**config.mk**
```make
export PLATFORM = ihp-sg13g2
export DESIGN_NAME = inst_fetch_buf
export DESIGN_NICKNAME = d
export VERILOG_FILES = /design/src/rtl/inst_fetch_buf.sv
export SDC_FILE = /design/constraint.sdc
export NUM_CORES = 1
export LEC_CHECK = 0
export ABC_AREA = 1
export BUFFER_PORTS_ARGS = -buffer_cell sg13g2_buf_4
export CELL_PAD_IN_SITES_DETAIL_PLACEMENT = 0
export CELL_PAD_IN_SITES_GLOBAL_PLACEMENT = 2
export CORE_AREA = 25 25 199 288
export CTS_CLUSTER_DIAMETER = 150
export CTS_CLUSTER_SIZE = 8
export DETAILED_ROUTE_END_ITERATION = 7
export DIE_AREA = 0 0 224 313
export GPL_TIMING_DRIVEN = 1
export PLACE_DENSITY = 0.79
export SETUP_SLACK_MARGIN = 0.4
export SLEW_MARGIN = 20
export SYNTH_ARGS = -nofsm -noshare
export SYNTH_HDL_FRONTEND = slang
export SYNTH_SLANG_ARGS = --single-unit
```
**constraint.sdc**
```tcl
create_clock -name clk -period 2.9 [get_ports clk]
set_clock_uncertainty 0.1 [all_clocks]
set_input_delay 0.58 -clock clk [delete_from_list [all_inputs] [get_ports clk]]
set_output_delay 0.58 -clock clk [all_outputs]
set_load 0.01 [all_outputs]
```
**src/rtl/inst_fetch_buf.sv**
```systemverilog
// Fetch stage: owns the fetch PC, issues single-outstanding word reads to imem and
// buffers returned words in a small FIFO that presents the head instruction to ctrl.
module inst_fetch_buf #(
  parameter int                ADDR_W   = 32,
  parameter logic [ADDR_W-1:0] RESET_PC = '0,
  parameter int                DEPTH    = 2
) (
  input  logic              clk,
  input  logic              rst,
  output logic              imem_req,
  output logic [ADDR_W-1:0] imem_addr,
  input  logic              imem_rvalid,
  input  logic [31:0]       imem_rdata,
  input  logic              redir_valid,
  input  logic [ADDR_W-1:0] redir_pc,
  output logic              inst_valid,
  input  logic              inst_ready,
  output logic [31:0]       inst,
  output logic [ADDR_W-1:0] inst_pc,
  output logic [4:0]        opcode,
  output logic [2:0]        func3,
  output logic [6:0]        func7,
  output logic              illegal
);

  localparam int PW = (DEPTH > 1) ? $clog2(DEPTH) : 1;
  localparam int CW = PW + 1;

  typedef enum logic {S_RUN, S_DROP} state_t;

  typedef struct packed {
    logic [ADDR_W-1:0] pc;
    logic [31:0]       word;
  } fetch_ent_t;

  state_t            state, state_nxt;
  logic              pending, pending_nxt;
  logic [ADDR_W-1:0] fetch_pc, fetch_pc_nxt;
  logic [ADDR_W-1:0] req_pc;

  fetch_ent_t        fifo_mem [DEPTH];
  logic [PW-1:0]     rd_ptr, wr_ptr;
  logic [CW-1:0]     count;
  logic [CW:0]       occ_nxt;

  logic push, pop, room, can_req, issue;
  fetch_ent_t head;
  logic redir_lsb_unused;

  assign redir_lsb_unused = ^redir_pc[1:0];

  // Responses are only kept in RUN; a redirect in the response cycle discards them.
  assign push    = imem_rvalid && (state == S_RUN) && !redir_valid;
  assign pop     = inst_valid && inst_ready;
  assign occ_nxt = {1'b0, count} + {{CW{1'b0}}, push} - {{CW{1'b0}}, pop};
  assign room    = occ_nxt < (CW+1)'(DEPTH);
  assign can_req = (state == S_RUN) ? (!pending || imem_rvalid) : imem_rvalid;
  // rst term keeps the request low while reset is held.
  assign issue   = rst && !redir_valid && can_req && room;

  always_comb begin
    state_nxt    = state;
    pending_nxt  = pending;
    fetch_pc_nxt = fetch_pc;
    if (imem_rvalid) pending_nxt = 1'b0;
    if (issue) begin
      pending_nxt  = 1'b1;
      fetch_pc_nxt = fetch_pc + ADDR_W'(4);
    end
    if (redir_valid) begin
      fetch_pc_nxt = {redir_pc[ADDR_W-1:2], 2'b00};
      state_nxt    = (pending && !imem_rvalid) ? S_DROP : S_RUN;
    end else if (state == S_DROP && imem_rvalid) begin
      state_nxt = S_RUN;
    end
  end

  always_ff @(posedge clk or negedge rst) begin
    if (!rst) begin
      state    <= S_RUN;
      pending  <= 1'b0;
      fetch_pc <= RESET_PC;
      req_pc   <= RESET_PC;
      rd_ptr   <= '0;
      wr_ptr   <= '0;
      count    <= '0;
    end else begin
      state    <= state_nxt;
      pending  <= pending_nxt;
      fetch_pc <= fetch_pc_nxt;
      if (issue) req_pc <= fetch_pc;
      if (redir_valid) begin
        rd_ptr <= '0;
        wr_ptr <= '0;
        count  <= '0;
      end else begin
        if (push) wr_ptr <= wr_ptr + PW'(1);
        if (pop)  rd_ptr <= rd_ptr + PW'(1);
        count <= occ_nxt[CW-1:0];
      end
    end
  end

  // Storage needs no reset: contents are masked until count says they are valid.
  always_ff @(posedge clk) begin
    if (push) fifo_mem[wr_ptr] <= '{pc: req_pc, word: imem_rdata};
  end

  assign head       = fifo_mem[rd_ptr];
  assign inst_valid = (count != '0);
  assign imem_req   = issue;
  assign imem_addr  = fetch_pc;
  assign inst       = inst_valid ? head.word : '0;
  assign inst_pc    = inst_valid ? head.pc   : '0;
  assign opcode     = inst[6:2];
  assign func3      = inst[14:12];
  assign func7      = inst[31:25];
  assign illegal    = inst_valid && (inst[1:0] != 2'b11);

endmodule
```
Yosys cells after proc, flatten, opt, wreduce, memory -nomap -nowiden
Memory sizes are Yosys's and may differ from the RTL's.
Index checks and enable logic that the tools add are counted.
Storage, ports and cells
  register bits: 70
  bits in writable memories: 128
  bits of input ports: 69
  output and inout port bits: 114
  logic and storage cells: 52
  memories kept: 1
Memory list
  fifo_mem: words 2, width 64, rd ports 1, clocked after Yosys merged registers in 0, wr ports 1, line 41  | fetch_ent_t fifo_mem [DEPTH];
Cells by class
  $add $sub $neg: 5
  order comparisons: 1
  equal/unequal tests: 1
  muxes and demuxes: 17
  bitwise logic cells: 1
  reduce and logical (&&, ||, !) cells: 19
Operators by type and width (number)
  $mux W32: 4
  $add A32 B3 Y32 const B: 1
  $mux W1: 12
  $reduce_bool A2 Y1: 6
  $logic_and A1 B1 Y1: 9
  $add A2 B1 Y3: 1
  $logic_not A1 Y1: 3
  $lt A3 B2 Y1 const B: 1
  $sub A3 B1 Y3: 1
  $add A1 B1 Y1 const B: 2
  $mux W2: 1
  $ne A2 B2 Y1 const B: 1
  $logic_or A1 B1 Y1: 1
  $not A1 Y1: 1

Logic depth before layout (Yosys ltp)
  depth in word-level cells: 9
  gate-level depth with buffers: 15
  gate-level depth less buffers: 15

Least setup slack after synthesis
No wires, ideal clock.
  kind: register -> register
  from: reg fetch_pc[2] (netlist: imem_addr[2])
  to: reg fetch_pc[29] (netlist: imem_addr[29])
  setup time: 0.118 ns
  arrival: 2.219 ns
  required time: 2.682 ns
  setup slack: 0.463 ns
  cell stages (with the launch flop): 16
  period minus slack after synthesis: 2.437 ns
  cell sequence: dfrbpq_1 nand2_2 nor3_2 nand4_1 nor3_2 nand4_1 nor3_2 nand4_1 nor3_2 nand4_1 nor3_2 nand3_1 nand2b_1 nand2_1 nand2_1 nand2_1
On the way
  longest elaborated chain between the ends: 3
RTL lines
  from (decl): line 38  | logic [ADDR_W-1:0] fetch_pc, fetch_pc_nxt;
  from (signal assigned): line 90  | fetch_pc <= fetch_pc_nxt;
  $add A32 B3 Y32: line 68  | fetch_pc_nxt = fetch_pc + ADDR_W'(4);
  $mux W32: line 66  | if (issue) begin
  $mux W32: line 70  | if (redir_valid) begin
No other way between the ends. The select of a mux whose other input is x is not followed.
A chain may end at the register's enable or synchronous reset.

Worst setup path in the final report
  from: reg fetch_pc[2] (netlist: imem_addr[2])
  to: reg fetch_pc[31] (netlist: imem_addr[31])
The elaborated chain is that of the path after synthesis.

==> metrics.cfg <==
[run_status]
outcome=finished, violations left
violations=fanout limit

[clock_network]
h-tree-depth=5
cts.root.buffer_cell=sg13g2_buf_8
cts_hold_buf=0
worstSkewPairLatency_ns=0.38
cts_sinks=190
path_clk_slew_ns=0.03
cts_tree=done
cts-buffers-inserted=49
cts-root-to-sink-buffers=3

[logic_synthesis]
synth-warning-count=1
netlist-cell-type-count=26
syn_area_mm2=0.0161
postSynthAreaPerCell_um2=15.5
ys_seq_elements=190
netlist_instances=1039
synth.yosys.seq_area_share=0.579

[cells_and_area]
nNetsFinal=1505
area.growth.synth_to_final_pct=33.5
post_route_cells_drive_above_1_share=0.181
fin_area_mm2=0.0214
finish.cell_count_without_fillers=1436
num_antenna_cells=0
fin_util=0.475
num-fill-cells=2781

[placed_design]
place.port_buffers=176
placer_s_final_routability_congestion_estimate=0.518
dp_slack_ns=0.309
placed_cell_area_mm2=0.0198
dp_hpwl_mm=25.9
placedCellCount=1372

[worst_setup_path]
timing.critical_path.to_type=flop
worstPathCellList=nand2_2 > nor3_2 > nand4_1 > buf_2 > nor3_2 > nand4_1 > nor3_2 > nand4_1 > nor3_2 > nand4_1 > nor3_2 > buf_2 > nand4_1 > nand2_1 > nand2_1 > nand2_1 > nand2_1
worst-setup-path-type=flop to flop
critical_path_maximum_fanout=5
cp.required_ns=3.06
startpoint_type=flop
slowest_stage=sg13g2_dfrbpq_2
worst_path_largest_cell_delay_ns=0.20
worst-endpoint-arrival_ns=2.52

[sta]
timing.final.max_slew_violations=0
slew_at_the_pin_with_the_worst_max_slew_slack_ns=0.501
rsz_0062_raised_after_global_routing=yes
fanout_violations=1
holdWs_ns=0.184
fin_crit_sh=0.813
setup-violations-final=0
hold_violations=0
max_freq_mhz=424
max_slew_margin=0.800
finalSetupTns_ns=0
period_needed_ns=2.36
postLayoutSetupSlackWorst_ns=0.542

[power]
vdd_drop_max_mv=7.24
power_density_mw_per_mm2=439
p_leak_nw=1610
p_total_mw=9.42

[hold_path]
hold_path.class=flop to flop

[job]
drv_cap=0

[routing]
dr.first_iter.drc_count=240
via_count=7424
routed-wl-metal3_mm=15.2
post_route_ant_nets=0
drt-pass1-iter-count=4
wl_metal4_um=102
drc=0
metal2_length_mm=17.4
dr.max_layer_used=Metal4
route.detailed.wl_per_inst_um=22.8
totalWireLength_mm=32.7
vias_per_cell=5.17

[floorplanning]
die_height_um=313
fp.dieW_um=224
pin_count=183
die_area_mm2=0.0701
initial_core_util=0.355
core-area_mm2=0.0452
num_tap_cells=0
num_rows=69

[global_route]
globalRouteOverflowTotal=0
grt_max_degree=17
first_global_vias=7812
antenna_found_initial=0
global_route.usage.total=0.0622
first_pass_grt_wire_length_mm=50.7

## layer usage
layer	up-vias	GRT usage
Metal1	4160	-
Metal2	3235	0.149
Metal3	29	0.104
Metal4	0	0
Metal5	-	0
## worst paths after layout
check                      depth (start not counted)    startpoint            end  slack [ns]
hold / removal                                     2     req_pc[8]      req_pc[8]        0.18
max in group asynchronous                          5           rst      req_pc[7]        1.48
setup / recovery                                  17  imem_addr[2]  imem_addr[31]        0.54
hold reg to reg                                    2     req_pc[8]      req_pc[8]        0.18
setup reg to reg                                  17  imem_addr[2]  imem_addr[31]        0.54
min in group asynchronous                          2           rst     req_pc[24]        0.55
## cell usage in the layout (no fill, tap or decap), drive strengths merged, types with 5 or more instances in the layout
cell / n
dfrbpq: 190
nand2: 201
inv: 160
nand4: 5
nand3: 23
buf: 354
o21ai: 225
a21oi: 76
tiehi: 124
nor2: 20
a22oi: 22
xnor2: 9
nor3: 6
## sequential cells by signal, indices dropped and copies added, names as in the netlist
name	cells
state	1
imem_addr	30
wr_ptr	1
fifo_mem	124
req_pc	30
pending	1
count	2
rd_ptr	1
## synth_stat cells, drive strengths merged
master | instances | area (µm²)
nor2 | 20 | 145
and2 | 4 | 36.3
tiehi | 1 | 7.26
nand2 | 201 | 1460
nand3 | 23 | 209
tielo | 1 | 7.26
nand4 | 5 | 54.4
buf | 85 | 622
and4 | 1 | 14.5
nand2b | 4 | 36.3
dfrbpq | 190 | 9310
mux2 | 2 | 36.3
nor3 | 6 | 90.7
a21o | 1 | 12.7
inv | 158 | 862
a21oi | 76 | 689
xnor2 | 9 | 131
a22oi | 22 | 239
xor2 | 1 | 14.5
nand3b | 2 | 25.4
nor2b | 2 | 18.1
o21ai | 225 | 2040
## power breakdown
part | internal [mW] | switching (mW)
registers | 4.79 | 0.314
logic | 0.853 | 1.03
clock network | 1.64 | 0.797
## layout make-up
type,count,area [µm²],share of cell area
inverter,158,869,0.0405
tie,128,929,0.0433
clock inverter,2,10.9,0.000508
multi-input combinational,604,5270,0.246
clock buffer,49,1500,0.0701
timing repair buffer,305,3550,0.166
sequential,190,9310,0.434
## critical path, delay by kind of cell, from the launching register on
family | cells | cell delay (ns)
simple gates | 15 | 1.71
buf+inv | 2 | 0.23
flops | 1 | 0.20
## logic make-up after synthesis
family,Yosys count,share of synthesized area
AO/OA/AOI/OAI,324,0.186
XOR/XNOR,10,0.00904
buffers and inverters,243,0.0924
flip-flops,190,0.579
multiplexers,2,0.00226
other,2,0.000904
AND/OR/NAND/NOR,268,0.130
## repair_timing
action                     4_1_cts  5_1_grt
setup endpoints to repair       26       27
setup buffers                    7        6
pin swaps                        6        8
resized for setup                7        9
(Power assumes the default switching activity.)
